`src/rtl/tank_ctrl_mk2.sv`:
```
// rtl/tank_ctrl_mk2.sv - player tank controller: tile-collided movement, fire cooldown, hp/lives and respawn life-cycle
module tank_ctrl_mk2 #(
  parameter logic [9:0] INIX          = 10'd32,
  parameter logic [9:0] INIY          = 10'd32,
  parameter int         PLAYER_INDEX  = 0,
  parameter int         TILE          = 32,
  parameter int         MAP_W         = 16,
  parameter int         MAP_H         = 16,
  parameter int         STEP          = 4,
  parameter int         MOVE_PERIOD   = 2,
  parameter int         FIRE_COOLDOWN = 8,
  parameter int         MAX_HP        = 3,
  parameter int         LIVES         = 3,
  parameter int         INVULN_TICKS  = 60,
  parameter int         RESPAWN_TICKS = 120
) (
  input  logic                   clk,
  input  logic                   reset,
  input  logic                   tick,
  input  logic                   game_over,
  input  logic                   hit,
  input  logic [MAP_W*MAP_H-1:0] map_walls,
  input  logic                   up,
  input  logic                   down,
  input  logic                   left,
  input  logic                   right,
  input  logic                   fire,
  output logic                   bullet_fire,
  output logic [1:0]             bullet_direction,
  output logic [9:0]             pos_x,
  output logic [9:0]             pos_y,
  output logic [2:0]             lives_left,
  output logic [31:0]            tank_state
);

  function automatic int cw(input int v);
    return (v < 2) ? 1 : $clog2(v + 1);
  endfunction

  localparam int NB  = MAP_W * MAP_H;
  localparam int IW  = (NB > 1) ? $clog2(NB) : 1;
  localparam int MW  = cw(MOVE_PERIOD - 1);
  localparam int FW  = cw(FIRE_COOLDOWN);
  localparam int IVW = cw(INVULN_TICKS);
  localparam int RSW = cw(RESPAWN_TICKS);

  localparam logic [MW-1:0]  MOVE_LAST = MW'(MOVE_PERIOD - 1);
  localparam logic [FW-1:0]  FC0       = FW'(FIRE_COOLDOWN);
  localparam logic [IVW-1:0] INV0      = IVW'(INVULN_TICKS);
  localparam logic [RSW-1:0] RSP0      = RSW'(RESPAWN_TICKS);
  localparam logic [1:0]     HP0       = 2'(MAX_HP);
  localparam logic [2:0]     LIVES0    = 3'(LIVES);
  localparam logic [1:0]     PIDX      = 2'(PLAYER_INDEX);

  typedef enum logic [1:0] {
    ST_ALIVE  = 2'b00,
    ST_INVULN = 2'b01,
    ST_DEAD   = 2'b10,
    ST_OUT    = 2'b11
  } state_e;

  state_e         fsm_q;
  logic [9:0]     pos_x_q, pos_y_q;
  logic [1:0]     dir_q, hp_q, bullet_dir_q;
  logic [2:0]     lives_q, anim_q;
  logic [IVW-1:0] inv_cnt_q;
  logic [RSW-1:0] rsp_cnt_q;
  logic [FW-1:0]  fire_cd_q;
  logic [MW-1:0]  move_cnt_q;
  logic           bullet_fire_q;

  logic [9:0]     pos_x_d, pos_y_d;
  logic [1:0]     req_dir;
  logic           any_dir, blocked, active, fatal_hit, fire_ok;
  int             cx, cy;

  // Out-of-map tiles read as walls so the box never leaves the playfield.
  function automatic logic wall_at(input int tx, input int ty);
    int   i;
    logic w;
    i = ty * MAP_W + tx;
    w = 1'b1;
    if (tx >= 0 && ty >= 0 && tx < MAP_W && ty < MAP_H)
      w = map_walls[i[IW-1:0]];
    return w;
  endfunction

  always_comb begin
    any_dir = up | down | left | right;
    cx      = int'(pos_x_q);
    cy      = int'(pos_y_q);
    req_dir = dir_q;
    if (up) begin
      req_dir = 2'b00;
      cy      = cy - STEP;
    end else if (down) begin
      req_dir = 2'b01;
      cy      = cy + STEP;
    end else if (left) begin
      req_dir = 2'b10;
      cx      = cx - STEP;
    end else if (right) begin
      req_dir = 2'b11;
      cx      = cx + STEP;
    end
    blocked = (cx < 0) || (cy < 0) || (cx + TILE > MAP_W * TILE) || (cy + TILE > MAP_H * TILE);
    if (!blocked)
      blocked = wall_at(cx / TILE, cy / TILE) || wall_at((cx + TILE - 1) / TILE, cy / TILE) ||
                wall_at(cx / TILE, (cy + TILE - 1) / TILE) ||
                wall_at((cx + TILE - 1) / TILE, (cy + TILE - 1) / TILE);
    pos_x_d = blocked ? pos_x_q : cx[9:0];
    pos_y_d = blocked ? pos_y_q : cy[9:0];
  end

  assign active    = (fsm_q == ST_ALIVE) || (fsm_q == ST_INVULN);
  assign fatal_hit = hit && (fsm_q == ST_ALIVE) && (hp_q <= 2'd1);
  assign fire_ok   = fire && (fire_cd_q == '0) && active && !fatal_hit;

  always_ff @(posedge clk or posedge reset) begin
    if (reset) begin
      pos_x_q       <= INIX;
      pos_y_q       <= INIY;
      dir_q         <= 2'b00;
      hp_q          <= HP0;
      lives_q       <= LIVES0;
      fsm_q         <= ST_INVULN;
      inv_cnt_q     <= INV0;
      rsp_cnt_q     <= '0;
      fire_cd_q     <= '0;
      move_cnt_q    <= MOVE_LAST;
      bullet_fire_q <= 1'b0;
      bullet_dir_q  <= 2'b00;
      anim_q        <= 3'd0;
    end else if (game_over) begin
      bullet_fire_q <= 1'b0;
    end else begin
      bullet_fire_q <= fire_ok;
      if (fire_ok) begin
        bullet_dir_q <= dir_q;
        fire_cd_q    <= FC0;
      end else if (tick && fire_cd_q != '0) begin
        fire_cd_q <= fire_cd_q - 1'b1;
      end

      if (tick && active && !fatal_hit) begin
        if (!any_dir) begin
          if (move_cnt_q != MOVE_LAST) move_cnt_q <= move_cnt_q + 1'b1;
        end else if (move_cnt_q == MOVE_LAST) begin
          move_cnt_q <= '0;
          dir_q      <= req_dir;
          pos_x_q    <= pos_x_d;
          pos_y_q    <= pos_y_d;
          if (!blocked) anim_q <= anim_q + 3'd1;
        end else begin
          move_cnt_q <= move_cnt_q + 1'b1;
        end
      end

      case (fsm_q)
        ST_ALIVE: if (hit) begin
          hp_q <= hp_q - 2'd1;
          if (hp_q > 2'd1) begin
            fsm_q     <= ST_INVULN;
            inv_cnt_q <= INV0;
          end else begin
            lives_q <= lives_q - 3'd1;
            if (lives_q <= 3'd1) begin
              fsm_q <= ST_OUT;
            end else begin
              fsm_q     <= ST_DEAD;
              rsp_cnt_q <= RSP0;
            end
          end
        end
        ST_INVULN: if (tick) begin
          if (inv_cnt_q <= IVW'(1)) begin
            inv_cnt_q <= '0;
            fsm_q     <= ST_ALIVE;
          end else begin
            inv_cnt_q <= inv_cnt_q - 1'b1;
          end
        end
        // Respawn overrides anything the fire/move paths did this cycle.
        ST_DEAD: if (tick) begin
          if (rsp_cnt_q <= RSW'(1)) begin
            rsp_cnt_q <= '0;
            fsm_q     <= ST_INVULN;
            inv_cnt_q <= INV0;
            pos_x_q   <= INIX;
            pos_y_q   <= INIY;
            dir_q     <= 2'b00;
            hp_q      <= HP0;
            fire_cd_q <= '0;
          end else begin
            rsp_cnt_q <= rsp_cnt_q - 1'b1;
          end
        end
        default: ;
      endcase
    end
  end

  assign bullet_fire      = bullet_fire_q & ~game_over;
  assign bullet_direction = bullet_dir_q;
  assign pos_x            = pos_x_q;
  assign pos_y            = pos_y_q;
  assign lives_left       = lives_q;
  assign tank_state       = {PIDX, active, pos_x_q, pos_y_q, dir_q, fsm_q, hp_q, anim_q};

endmodule

```
`config.mk`:
```
export PLATFORM = asap7
export DESIGN_NAME = tank_ctrl_mk2
export DESIGN_NICKNAME = d
export VERILOG_FILES = /design/src/rtl/tank_ctrl_mk2.sv
export SDC_FILE = /design/constraint.sdc
export NUM_CORES = 1
export LEC_CHECK = 0
export ABC_CLOCK_PERIOD_IN_PS = 1170
export BUFFER_PORTS_ARGS = -buffer_cell BUFx2_ASAP7_75t_R
export CORE_MARGIN = 2
export CORE_UTILIZATION = 30
export CORNER = TC
export DETAILED_ROUTE_END_ITERATION = 8
export GPL_TIMING_DRIVEN = 0
export PLACE_DENSITY_LB_ADDON = 0.08
export SYNTH_ARGS = -nofsm -noshare
export SYNTH_HDL_FRONTEND = slang
export SYNTH_SLANG_ARGS = --single-unit
```
`constraint.sdc`:
```
# times in ps, capacitances in fF
create_clock -name clk -period 1170 [get_ports clk]
set_input_delay 234 -clock clk [delete_from_list [all_inputs] [get_ports clk]]
set_output_delay 234 -clock clk [all_outputs]
set_load 2 [all_outputs]
```
After elaboration in Yosys (flattened, before gate mapping)
Cells that the tools add are included.
{"block": "classes", "bitwise_logic": 11, "reduce_logical": 45, "n_eq_ne": 10, "add_sub_neg": 23, "order_cmp": 21, "shifts": 0, "div": 0, "muxes": 81, "mul": 0}
{"cell": "10-bit two-way mux", "count": 14}
{"cell": "32-bit by 1-bit adder with 32-bit output", "count": 4}
{"cell": "32-bit by 1-bit greater-or-equal comparator with 1-bit output (second input constant)", "count": 4}
{"cell": "32-bit by 6-bit < comparator with 1-bit output (second input constant)", "count": 4}
{"cell": "32-bit two-way mux", "count": 4}
{"cell": "32-bit by 7-bit adder with 32-bit output (second input constant)", "count": 2}
{"cell": "32-bit by 11-bit > comparator with 1-bit output (second input constant)", "count": 2}
{"cell": "32-bit by 1-bit < comparator with 1-bit output (second input constant)", "count": 2}
{"cell": "32-bit by 2-bit subtractor with 32-bit output (second input constant)", "count": 2}
{"cell": "2-bit two-way mux", "count": 19}
{"cell": "8-bit by 9-bit < comparator with 1-bit output (second input constant)", "count": 4}
{"cell": "6-bit two-way mux", "count": 6}
{"cell": "7-bit two-way mux", "count": 5}
{"cell": "8-bit adder", "count": 4}
{"cell": "1-bit binary-select mux with 8-bit select", "count": 4}
{"cell": "10-bit by 3-bit adder with 11-bit output (second input constant)", "count": 2}
{"cell": "11-bit two-way mux", "count": 2}
{"cell": "10-bit by 3-bit subtractor with 11-bit output (second input constant)", "count": 2}
{"cell": "1-bit logical AND", "count": 20}
{"cell": "4-bit two-way mux", "count": 5}
{"cell": "5-bit OR reduction", "count": 4}
{"cell": "1-bit two-way mux", "count": 18}
{"cell": "6-bit case mux with 3 select lines", "count": 1}
{"cell": "7-bit case mux with 2 select lines", "count": 1}
{"cell": "33 further kinds", "count": 56}
{"block": "totals", "input_bits": 266, "wordCells": 204, "regBits": 53, "mem_bits_rw": 0, "n_memories": 0, "output_inout_bits": 58, "romBits": 0, "latch_bits": 0}

Logic depth before layout (Yosys ltp)
Gate-level depths: netlist (run 1).
{"block": "depth", "word_depth": 27, "depth_mapped": 20}

Least setup slack after synthesis (run 1)
No wires, ideal clock.
{"block": "synth_timing", "path_kind": "input -> register", "startpoint": "input port down", "endpoint": "register pos_x_q[2] (netlist: pos_x[2])", "n_path_buf": 2, "setup_slack_ps": 296.6, "t_arrival_ps": 864.9, "stages": 17, "setup_ps": 8.5, "required_time_ps": 1161.5, "path_cell_list": "BUFx6f > NOR2x1 > AND5x2 > OR3x1 > BUFx3 > AND4x1 > AND4x1 > XNOR2x2 > OR2x2 > FAx1 > INVx1 > AND2x2 > AO221x1 > OR2x2 > AO211x2 > OR3x2 > AO33x2"}
{"block": "synth_between", "elab_chain_cells": 24, "word_cells_on_any_way": 81}
{"item": "start, declared", "line": "24", "text": "input logic down,"}
{"item": "parallel branches: the longest is 19 deep, another holds 32-bit by 7-bit adder with 32-bit output"}
{"item": "10-bit two-way mux *", "line": "146", "text": "if (!any_dir) begin"}
{"item": "10-bit two-way mux *", "line": "145", "text": "if (tick && active && !fatal_hit) begin"}
{"item": "10-bit two-way mux", "line": "185", "text": "if (rsp_cnt_q <= RSW'(1)) begin"}
{"item": "10-bit two-way mux", "line": "184", "text": "ST_DEAD: if (tick) begin"}
{"item": "10-bit two-way mux *", "line": "159", "text": "case (fsm_q)"}
{"item": "end signal, assigned", "line": "151", "text": "pos_x_q <= pos_x_d;"}
{"item": "end, declared", "line": "63", "text": "logic [9:0] pos_x_q, pos_y_q;"}
Every way passes the cells marked *. The select of a mux whose other input is x is not followed.
A chain may end at the register's enable or synchronous reset.

Worst setup path after layout (run 1)
{"block": "layout_timing", "startpoint": "input port left", "endpoint": "register pos_x_q[2] (netlist: pos_x[2])"}
{"block": "layout_between", "elab_chain_cells": 25, "word_cells_on_any_way": 65}
{"item": "start, declared", "line": "25", "text": "input logic left,"}
{"item": "parallel branches: the longest is 20 deep, another holds 32-bit by 7-bit adder with 32-bit output"}
{"item": "10-bit two-way mux *", "line": "146"}
{"item": "10-bit two-way mux *", "line": "145"}
{"item": "10-bit two-way mux", "line": "185"}
{"item": "10-bit two-way mux", "line": "184"}
{"item": "10-bit two-way mux *", "line": "159"}
Marks and branches as above.

==> results of run 1 <==
[power by group through the flow]
stage	Clock (µW)	Sequential [µW]	Combinational, µW
6_report	38.7	81.2	1220
5_1_grt	41.0	82.6	1230
4_1_cts	39.5	81.3	1180
3_5_place_dp	0	82.4	1180
3_3_place_gp	0	82.5	1180
2_1_floorplan	0	80.4	925
[final cells by class]
cell class	count	share of cell area (%)
inverter	58	1.21
clock inverter	2	0.102
tie	59	1.21
buffer	195	7.11
clock buffer	6	0.490
tap	180	2.45
multi-input combinational	1311	67.9
sequential	49	8.68
timing repair buffer	313	10.9
[through the flow]
stage | total power [µW] | hold WS [ps] | instances
finish | 1340 | 57.8 | 2173
global route | 1360 | 59.8 | 2173
CTS | 1300 | 58.5 | 2173
detailed placement | 1260 | 57.7 | 2165
global placement | 1260 | 57.6 | 2163
floorplan | 1010 | 55.1 | 1672
[kinds of logic after synthesis]
group / Yosys count / share of synthesized area (%)
AO/OA/AOI/OAI: 643 / 44.1
adder cells (fa/ha/maj): 6 / 0.594
flip-flops: 49 / 10.2
other: 2 / 0.0481
XOR/XNOR: 31 / 2.74
AND/OR/NAND/NOR: 631 / 32.5
buffers and inverters: 253 / 9.79
[routing by layer]
| layer | share of wire [%] | vias up |
|---|---|---|
| M7 | 0 | - |
| M6 | 0.15 | 0 |
| M5 | 6.3 | 4 |
| M4 | 15 | 396 |
| M3 | 44 | 2233 |
| M2 | 35 | 11600 |
| M1 | - | 6978 |
[worst max-delay path, stage by stage]
cell     delay, ps
BUFx2           21
BUFx2           36
NOR2x1          30
OAI21x1         29
AO21x1          23
BUFx3           28
AND4x1          48
AND4x1          57
XNOR2x2         51
OR2x2           29
FAx1           114
INVx1           48
AND2x2          36
AO221x1         38
OR2x2           35
AO211x2         29
OR3x2           52
AO33x2          50
[state kept, by name (all words and copies together), names as in the netlist]
name              flops
fsm_q                 2
rsp_cnt_q             7
move_cnt_q            1
anim_q                3
pos_y                 8
fire_cd_q             4
pos_x                 8
dir_q                 2
inv_cnt_q             6
bullet_direction      2
hp_q                  2
bullet_fire_q         1
lives_left            3
[worst min-delay path by stage]
stage,from,endpoint,cells after the start
2_1_floorplan,rsp_cnt_q[6],rsp_cnt_q[6],1
3_3_place_gp,rsp_cnt_q[6],rsp_cnt_q[6],1
3_5_place_dp,rsp_cnt_q[6],rsp_cnt_q[6],1
4_1_cts,rsp_cnt_q[6],rsp_cnt_q[6],1
5_1_grt,rsp_cnt_q[6],rsp_cnt_q[6],1
6_report,rsp_cnt_q[6],rsp_cnt_q[6],1
[synth_stat cells, types with 56 or more instances]
cell	number	area, µm²
AO221x1	61	8.89
OA211x2	91	10.6
AND2x2	57	4.99
OR4x1	59	6.02
NAND2x1	58	5.07
AO21x1	123	10.8
BUFx2	156	11.4
OA21x2	142	14.5
OR3x1	96	8.40
OA22x2	66	9.62
AND3x1	226	19.8
INVx1	56	2.45
==> impl_results.md, run 1 <==
* Clock power share at 2.9%
* Share of cells above drive strength 1 at 50.1%
* M2 wire length at 3410 µm
* Final worst-path cycle share at 81.0%
* Dpl ws at 178 ps
* Worst VDD drop at 1370 µV
* Vias in the first global route at 18000
* Setup Buffers After CTS at 0
* Final #Nets at 2262
* RSZ-0062 raised after global routing: no
* Yosys reg bits at 49
* Leakage at 0.184 µW
* R2R depth at 17
* M2 usage in global routing at 29.1%
* TNS Setup at 0 ps
* Pwr/cell area at 6240 nW/µm²
* Worst Path Required at 1216 ps
* Largest net degree at the start of global routing at 24
* Worst Tran Pin Value at 158 ps
* Most frequent cells in the layout: 467 x BUFx2, 226 x AND3x1, 142 x OA21x2
* Site row count at 90
* Routed wl M3 at 4260 µm
* Global-route usage over all layers at 13.4%
* CTS clk-pin slew, worst paths at 20 ps
* Internal power at 615 µW
* Die area at 819 µm²
* Synth warn at 1
* Detailed-route wire length at 9790 µm
* DR vias at 21200
* # DRC at 0
* TritonCTS clock tree: built
* Antenna-violating nets left at 0
* Vias per inst at 9.76
* Hold Buf Count CTS at 0
* R2R Path Start: pos_x[2]
* M4 usage at 6.76%
* DR WL/cell at 4.51 µm
* Post-Syn Area at 182 µm²
* Footprint of the multi-input gates at 145 µm²
* First-pass GRT wire length at 13000 µm
* Io pins at 324
* Maxcap violations at 0
* Clk buf depth at 2
* CTS sink count at 49
* Final worst slack at 222 ps
* Most common cell after layout, fill and taps aside: BUFx2
* CP Launch Point: left
* Effective utilization at floorplan at 30.5%
* Switching power total at 720 µW
* Min-Delay Path Class: reg -> reg
* TritonCTS Buffers at 5
* Max-slew headroom at 50.5%
* Die width at 28.6 µm
* DR iter-0 viols at 559
* Post-route core utilization at 35.9%
* H-tree levels at 2
* Tmin final at 948 ps
* Busiest grt layer: M2
* Resized cells post-CTS at 0
* Worst r2r dst: pos_x[6]
* Avg Cell Area, Syn at 0.113 µm²
* Worst-skew pair later-pin latency at 53 ps
* Final setup viols at 0
* Final Hold Viols at 0
* Status: finished clean
* Clock Tree Root: BUFx8
* Routability cong. at 0.687
* Placed Area at 213 µm²
* Main flop type after synthesis: DFFASRHQNx1
* FFs w/ async S/R, synth at 100%
* Seq pwr share at 6.1%
* FF/Latch Area at 18.6 µm²
* Max frequency at 1.06 GHz
* Layout area overhead at 17.8%
* Sequential-to-total area share from yosys stat at 10.2%
* ANT cells at 0
* M4 WL at 1490 µm
* Hpwl dp at 7730 µm
* Critical path startpoint category: input port
* CP endpoint: pos_x[2]
* Endpoint class of the critical path: flip-flop
* DR pass1 iterations at 4
* Cells after Synth at 1615
* Fill count at 3257
* Clock skew at 3.66 ps
* Design area at 214 µm²
* Synth cell types at 51
* Die height at 28.6 µm
* Port Buffer Count at 311
* Final Max Slew Viols at 0
* CORE AREA at 596 µm²
* Worst-path fanout max at 10
* GR Overflow Total at 0
* WS Path Type: in -> reg
* R2r setup slk at 352 ps
* WP data arrival at 994 ps
* M3 global-route usage at 25.1%
* Switching Share at 53.9%
* Comb power frac at 91.0%
No activity file was read; power rests on OpenSTA's default activity.
==> run 2: changes to the inputs <==
--- a/config.mk
+++ b/config.mk
@@ -5,7 +5,7 @@
 export SDC_FILE = /design/constraint.sdc
 export NUM_CORES = 1
 export LEC_CHECK = 0
-export ABC_CLOCK_PERIOD_IN_PS = 1170
+export ABC_CLOCK_PERIOD_IN_PS = 890
 export BUFFER_PORTS_ARGS = -buffer_cell BUFx2_ASAP7_75t_R
 export CORE_MARGIN = 2
 export CORE_UTILIZATION = 30
==> constraint.sdc (replaced) <==
# times in ps, capacitances in fF
create_clock -name clk -period 890 [get_ports clk]
set_input_delay 178 -clock clk [delete_from_list [all_inputs] [get_ports clk]]
set_output_delay 178 -clock clk [all_outputs]
set_load 2 [all_outputs]
==> impl_results.md, run 2 (synthesis gave the netlist of run 1 again) <==
* M4 WL at 1500 µm (+0.40%)
* DR vias at 21200 (-0.038%)
* Clock Tree Root: BUFx8
* Pwr/cell area at 8210 nW/µm² (+32%)
* Min-Delay Path Class: reg -> reg
* # DRC at 0 (unchanged)
* Max-slew headroom at 54.2% (+3.7 points)
* PnR Total Power at 1760 µW (+32%)
* Placed Area at 213 µm² (unchanged)
* Final #Nets at 2264 (+0.088%)
* Effective utilization at floorplan at 30.5% (unchanged)
* Detailed-route wire length at 9790 µm (about the same)
* Worst Path Required at 925 ps (-291 ps)
* Critical path startpoint category: input port
* CORE AREA at 596 µm² (unchanged)
* Routed wl M3 at 4250 µm (-0.23%)
* Vias in the first global route at 18000 (unchanged)
* M2 wire length at 3420 µm (+0.29%)
* Layout area overhead at 17.9% (about the same)
* Vias per inst at 9.74 (-0.13%)
* Most common cell after layout, fill and taps aside: BUFx2
* Worst VDD drop at 1810 µV (+32%)
* TNS Setup at 0 ps (unchanged)
* Global-route usage over all layers at 13.4% (unchanged)
* Final Max Slew Viols at 0 (unchanged)
* Comb power frac at 91.0% (about the same)
* CP peak stage delay at 74 ps (-40 ps)
* TritonCTS Buffers at 5 (unchanged)
* Port Buffer Count at 311 (unchanged)
* H-tree levels at 2 (unchanged)
* Final Hold Viols at 0 (unchanged)
* Footprint of the multi-input gates at 145 µm² (unchanged)
* First-pass GRT wire length at 13000 µm (unchanged)
* Switching power total at 947 µW (+32%)
* Antenna-violating nets left at 0 (unchanged)
* Hpwl dp at 7730 µm (unchanged)
* Hold_sp: rsp_cnt_q[6]
* DR pass1 iterations at 5 (+1)
* Worst Tran Pin Value at 147 ps (-11.8 ps)
* RSZ-0062 raised after global routing: no
* Hold Buf Count CTS at 0 (unchanged)
* Clk buf depth at 2 (unchanged)
* WS Path Type: in -> reg
* Critical path's slowest cell: FAx1
* Share of cells above drive strength 1 at 50.2% (about the same)
* Max frequency at 1.17 GHz
* Worst-path fanout max at 10 (unchanged)
* Endpoint class of the critical path: flip-flop
* CTS clk-pin slew, worst paths at 20 ps (about the same)
* Internal power at 811 µW (+32%)
* Final worst-path cycle share at 95.7%
* DR iter-0 viols at 598 (+7.0%)
* Seq pwr share at 6.1% (about the same)
* WP data arrival at 887 ps (-107 ps)
* Placed instance count at 2165 (unchanged)
* Tmin final at 852 ps
* Switching Share at 53.9% (about the same)
* Die height at 28.6 µm (unchanged)
* Status: finished clean
* Dpl ws at -46.4 ps (-224 ps)
* CTS sink count at 49 (unchanged)
* Die width at 28.6 µm (unchanged)
* Layout Cells excl Fill at 2175 (+0.092%)
* Crit-path most repeated cell: BUFx2
* CP Launch Point: left
* Final setup viols at 0 (unchanged)
* Routability cong. at 0.687 (unchanged)
* TritonCTS clock tree: built
* Crit path cell chain: BUFx2 > BUFx2 > NOR2x1 > OAI21x1 > AO21x1 > BUFx3 > AND4x1 > AND4x1 > XNOR2x2 > OR2x2 > FAx1 > BUFx2 > AND2x2 > AO22x1 > OA211x2 > AOI211x1 > AND5x1 > AO33x2
* Worst-skew pair later-pin latency at 53 ps (about the same)
* Clock skew at 3.66 ps (+0.00415 ps)
* Leakage at 0.185 µW (+0.15%)
* Final worst slack at 38.3 ps (-184 ps)
* Most frequent cells in the layout: 467 x BUFx2, 226 x AND3x1, 142 x OA21x2
* Die area at 819 µm² (unchanged)
* Design area at 214 µm² (about the same)
* R2R Path Start: pos_x[2]
* GR Overflow Total at 0 (unchanged)
* DR WL/cell at 4.50 µm (about the same)
* Site row count at 90 (unchanged)
* Largest net degree at the start of global routing at 24 (unchanged)
* Io pins at 324 (unchanged)
* Fill count at 3256 (-0.031%)
* ANT cells at 0 (unchanged)
* FF/Latch Area at 18.6 µm² (unchanged)
* Clock power share at 2.9% (about the same)
* Maxcap violations at 0 (unchanged)
==> run 2: changes by cell type in the layout (fill, tap and decap cells not counted), sizes merged <==
cell  delta
BUF      +2
==> run 2: worst paths after layout <==
check	end	slack, ps	depth (start not counted)
worst max-delay path	pos_x[2]	38	18
worst min-delay path	rsp_cnt_q[6]	58	1
worst max register to register	anim_q[1]	112	17
worst min register to register	rsp_cnt_q[6]	58	1
max in group asynchronous	move_cnt_q	652	4
min in group asynchronous	rsp_cnt_q[0]	132	2
==> run 2: timing repair <==
action                     4_1_cts  5_1_grt
setup buffers                    0        2
resized for setup                0        0
setup endpoints to repair        0       10
==> run 2: metrics by stage <==
stage / hold slack, ps / util, %
6_report: 58.4 / 36.0
3_5_place_dp: 57.7 / 35.7
4_1_cts: 58.5 / 35.9
3_3_place_gp: 57.6 / 35.6
5_1_grt: 59.8 / 36.0
2_1_floorplan: 55.1 / -
==> run 2: layout make-up <==
cell class,instances,share of cell area (%)
multi-input combinational,1311,67.8
timing repair buffer,315,10.9
sequential,49,8.67
buffer,195,7.11
tap,180,2.45
inverter,58,1.20
tie,59,1.20
clock buffer,6,0.490
clock inverter,2,0.102
==> run 2: critical path, delay by kind of cell <==
kind,cells,cell delay (ps)
simple gates,6,245
compound gates,6,209
buf+inv,4,122
fa+ha+maj,1,74
xor+xnor,1,50
==> run 2: metal layers <==
layer | up-vias | share of wire [%] | global-route usage, %
M1 | 6982 | - | -
M2 | 11600 | 35 | 29.1
M3 | 2228 | 43 | 25.1
M4 | 394 | 15 | 6.76
M5 | 4 | 6.4 | 5.00
M6 | 0 | 0.020 | 0
M7 | - | 0 | 0
==> run 2: power groups by stage <==
stage	Sequential (µW)	Clock, µW	Combinational, µW
after global routing	109	53.9	1620
after detailed placement	108	0	1550
after global placement	108	0	1550
after floorplan	106	0	1220
after CTS	107	51.9	1560
final	107	51.2	1600
==> run 3: changes to the inputs <==
--- a/config.mk
+++ b/config.mk
@@ -5,7 +5,7 @@
 export SDC_FILE = /design/constraint.sdc
 export NUM_CORES = 1
 export LEC_CHECK = 0
-export ABC_CLOCK_PERIOD_IN_PS = 890
+export ABC_CLOCK_PERIOD_IN_PS = 780
 export BUFFER_PORTS_ARGS = -buffer_cell BUFx2_ASAP7_75t_R
 export CORE_MARGIN = 2
 export CORE_UTILIZATION = 30
==> constraint.sdc (replaced) <==
# times in ps, capacitances in fF
create_clock -name clk -period 780 [get_ports clk]
set_input_delay 156 -clock clk [delete_from_list [all_inputs] [get_ports clk]]
set_output_delay 156 -clock clk [all_outputs]
set_load 2 [all_outputs]
==> impl_results.md, run 3 (synthesis gave the netlist of run 1 again) <==
* TritonCTS clock tree: built
* Seq pwr share at 6.0% (about the same)
* Post-route core utilization at 36.3% (+0.32 points)
* Worst-path fanout max at 10 (unchanged)
* Detailed-route wire length at 9800 µm (about the same)
* CTS sink count at 49 (unchanged)
* Internal power at 948 µW (+17%)
* Max frequency at 1.29 GHz
* Io pins at 324 (unchanged)
* Worst-skew pair later-pin latency at 55 ps (+2 ps)
* Tmin final at 775 ps
* Clk buf depth at 2 (unchanged)
* Max-slew headroom at 68.2% (+14 points)
* Final Max Slew Viols at 0 (unchanged)
* Effective utilization at floorplan at 30.5% (unchanged)
* Site row count at 90 (unchanged)
* Pwr/cell area at 9430 nW/µm² (+15%)
* Endpoint class of the critical path: flip-flop
* Routability cong. at 0.682 (-0.74%)
* Clock power share at 2.7% (-0.2 points)
* Final worst-path cycle share at 99.3%
* Hold Buf Count CTS at 0 (unchanged)
* TNS Setup at 0 ps (unchanged)
* PnR Total Power at 2040 µW (+16%)
* Hold Slack at 56.5 ps (-1.90 ps)
* CTS clk-pin slew, worst paths at 23 ps (+3 ps)
* Vias per inst at 9.89 (+1.5%)
* TritonCTS Buffers at 5 (unchanged)
* Final #Nets at 2275 (+0.49%)
* H-tree levels at 2 (unchanged)
* Switching power total at 1090 µW (+15%)
* Die area at 819 µm² (unchanged)
* Share of cells above drive strength 1 at 51.3% (+1.1 points)
* Layout area overhead at 18.9%
* GR Overflow Total at 0 (unchanged)
* Die height at 28.6 µm (unchanged)
* DR pass1 iterations at 6 (+1)
* Clock skew at 5.64 ps (+1.98 ps)
* CORE AREA at 596 µm² (unchanged)
* Comb power frac at 91.3% (+0.3 points)
* DR iter-0 viols at 706 (+18%)
* Worst VDD drop at 2840 µV (+57%)
* R2R Path Start: pos_x[2]
* Status: finished clean
* Switching Share at 53.4% (-0.41 points)
* Vias in the first global route at 18100 (+0.94%)
* Largest net degree at the start of global routing at 22 (-8.3%)
* CP Launch Point: up
* Most common cell after layout, fill and taps aside: BUFx2
* WP data arrival at 808 ps (-78 ps)
* Die width at 28.6 µm (unchanged)
* DR vias at 21600 (+2.0%)
* First-pass GRT wire length at 13100 µm (+0.66%)
* Critical path startpoint category: input port
* Final setup viols at 0 (unchanged)
* Final Hold Viols at 0 (unchanged)
* Leakage at 0.188 µW (+1.7%)
* # DRC at 0 (unchanged)
* Clock Tree Root: BUFx8
* R2r setup slk at 58 ps (-54 ps)
* WS Path Type: in -> reg
* Hold_sp: rsp_cnt_q[6]
* Min-Delay Path Class: reg -> reg
* Hpwl dp at 7760 µm (+0.42%)
* DR WL/cell at 4.48 µm (-0.42%)
* Most frequent cells in the layout: 455 x BUFx2, 224 x AND3x1, 142 x OA21x2
* Antenna-violating nets left at 0 (unchanged)
* Port Buffer Count at 311 (unchanged)
* Maxcap violations at 0 (unchanged)
* Worst Path Required at 814 ps (-112 ps)
* Global-route usage over all layers at 13.5% (+0.085 points)
* Dpl ws at -133 ps (-86.2 ps)
* Final worst slack at 5.23 ps (-33.1 ps)
* Worst Tran Pin Value at 102 ps (-44.8 ps)
* ANT cells at 0 (unchanged)
-- run 3: changes by cell type in the layout (fill, tap and decap cells not counted), moves of 3 or more --
cell,change
AND4x1,-3
OR4x1,-4
OR4x2,+4
BUFx2,-12
AND4x2,+3
BUFx3,+20
-- run 3: path summary, 6_finish.rpt --
path / end / cells past startpoint
worst max-delay path: anim_q[0] / 18
worst min-delay path: rsp_cnt_q[6] / 1
worst max register to register: anim_q[0] / 18
worst min register to register: rsp_cnt_q[6] / 1
max in group asynchronous: pos_y[5] / 4
min in group asynchronous: fsm_q[1] / 2
-- run 3: area by class of cell --
class,count,area [µm²]
clock inverter,3,0.525
inverter,58,2.61
fill,3360,380
buffer,193,15.3
clock buffer,5,0.875
tap,180,5.25
timing repair buffer,328,24.6
multi-input combinational,1311,146
sequential,49,18.6
tie,59,2.58
-- run 3: metal layers --
| layer | GRT usage [%] | wire, µm | vias to the layer above |
|---|---|---|---|
| M3 | 25.5 | 4300 | 2284 |
| M5 | 5.31 | 658 | 14 |
| M6 | 0 | 12 | 0 |
| M1 | - | - | 7003 |
| M4 | 6.17 | 1440 | 461 |
| M2 | 29.3 | 3390 | 11800 |
| M7 | 0 | 0 | - |
-- run 3: power by group through the flow --
stage	sequential, µW	clock [µW]	combinational [µW]
6_report	122	55.8	1860
5_1_grt	124	59.5	1890
4_1_cts	122	56.8	1790
3_5_place_dp	124	0	1770
3_3_place_gp	124	0	1770
2_1_floorplan	121	0	1390
-- run 3: what timing repair did --
action	CTS	global route
pin swaps	10	17
gates resized for setup	3	26
setup buffers	9	6
endpoints found under the setup margin	17	17
-- run 3: stage by stage --
step                cells  area (µm²)
global route         2186         216
finish               2186         216
detailed placement   2165         213
CTS                  2182         215
floorplan            1672         184
global placement     2163         212
-- run 3: worst max-delay path, cell delays in order --
cell and delay (ps):
BUFx2 23, BUFx6f 26, OR3x1 30, OR4x2 58, NAND3x2 35, AND4x1 38, BUFx4f 30, XNOR2x2 49
BUFx3 33, OR3x1 31, OA211x2 36, OR4x2 52, AO22x1 32, OA211x2 39, AO211x2 37, OR3x2 53
BUFx3 28, AOI21x1 11
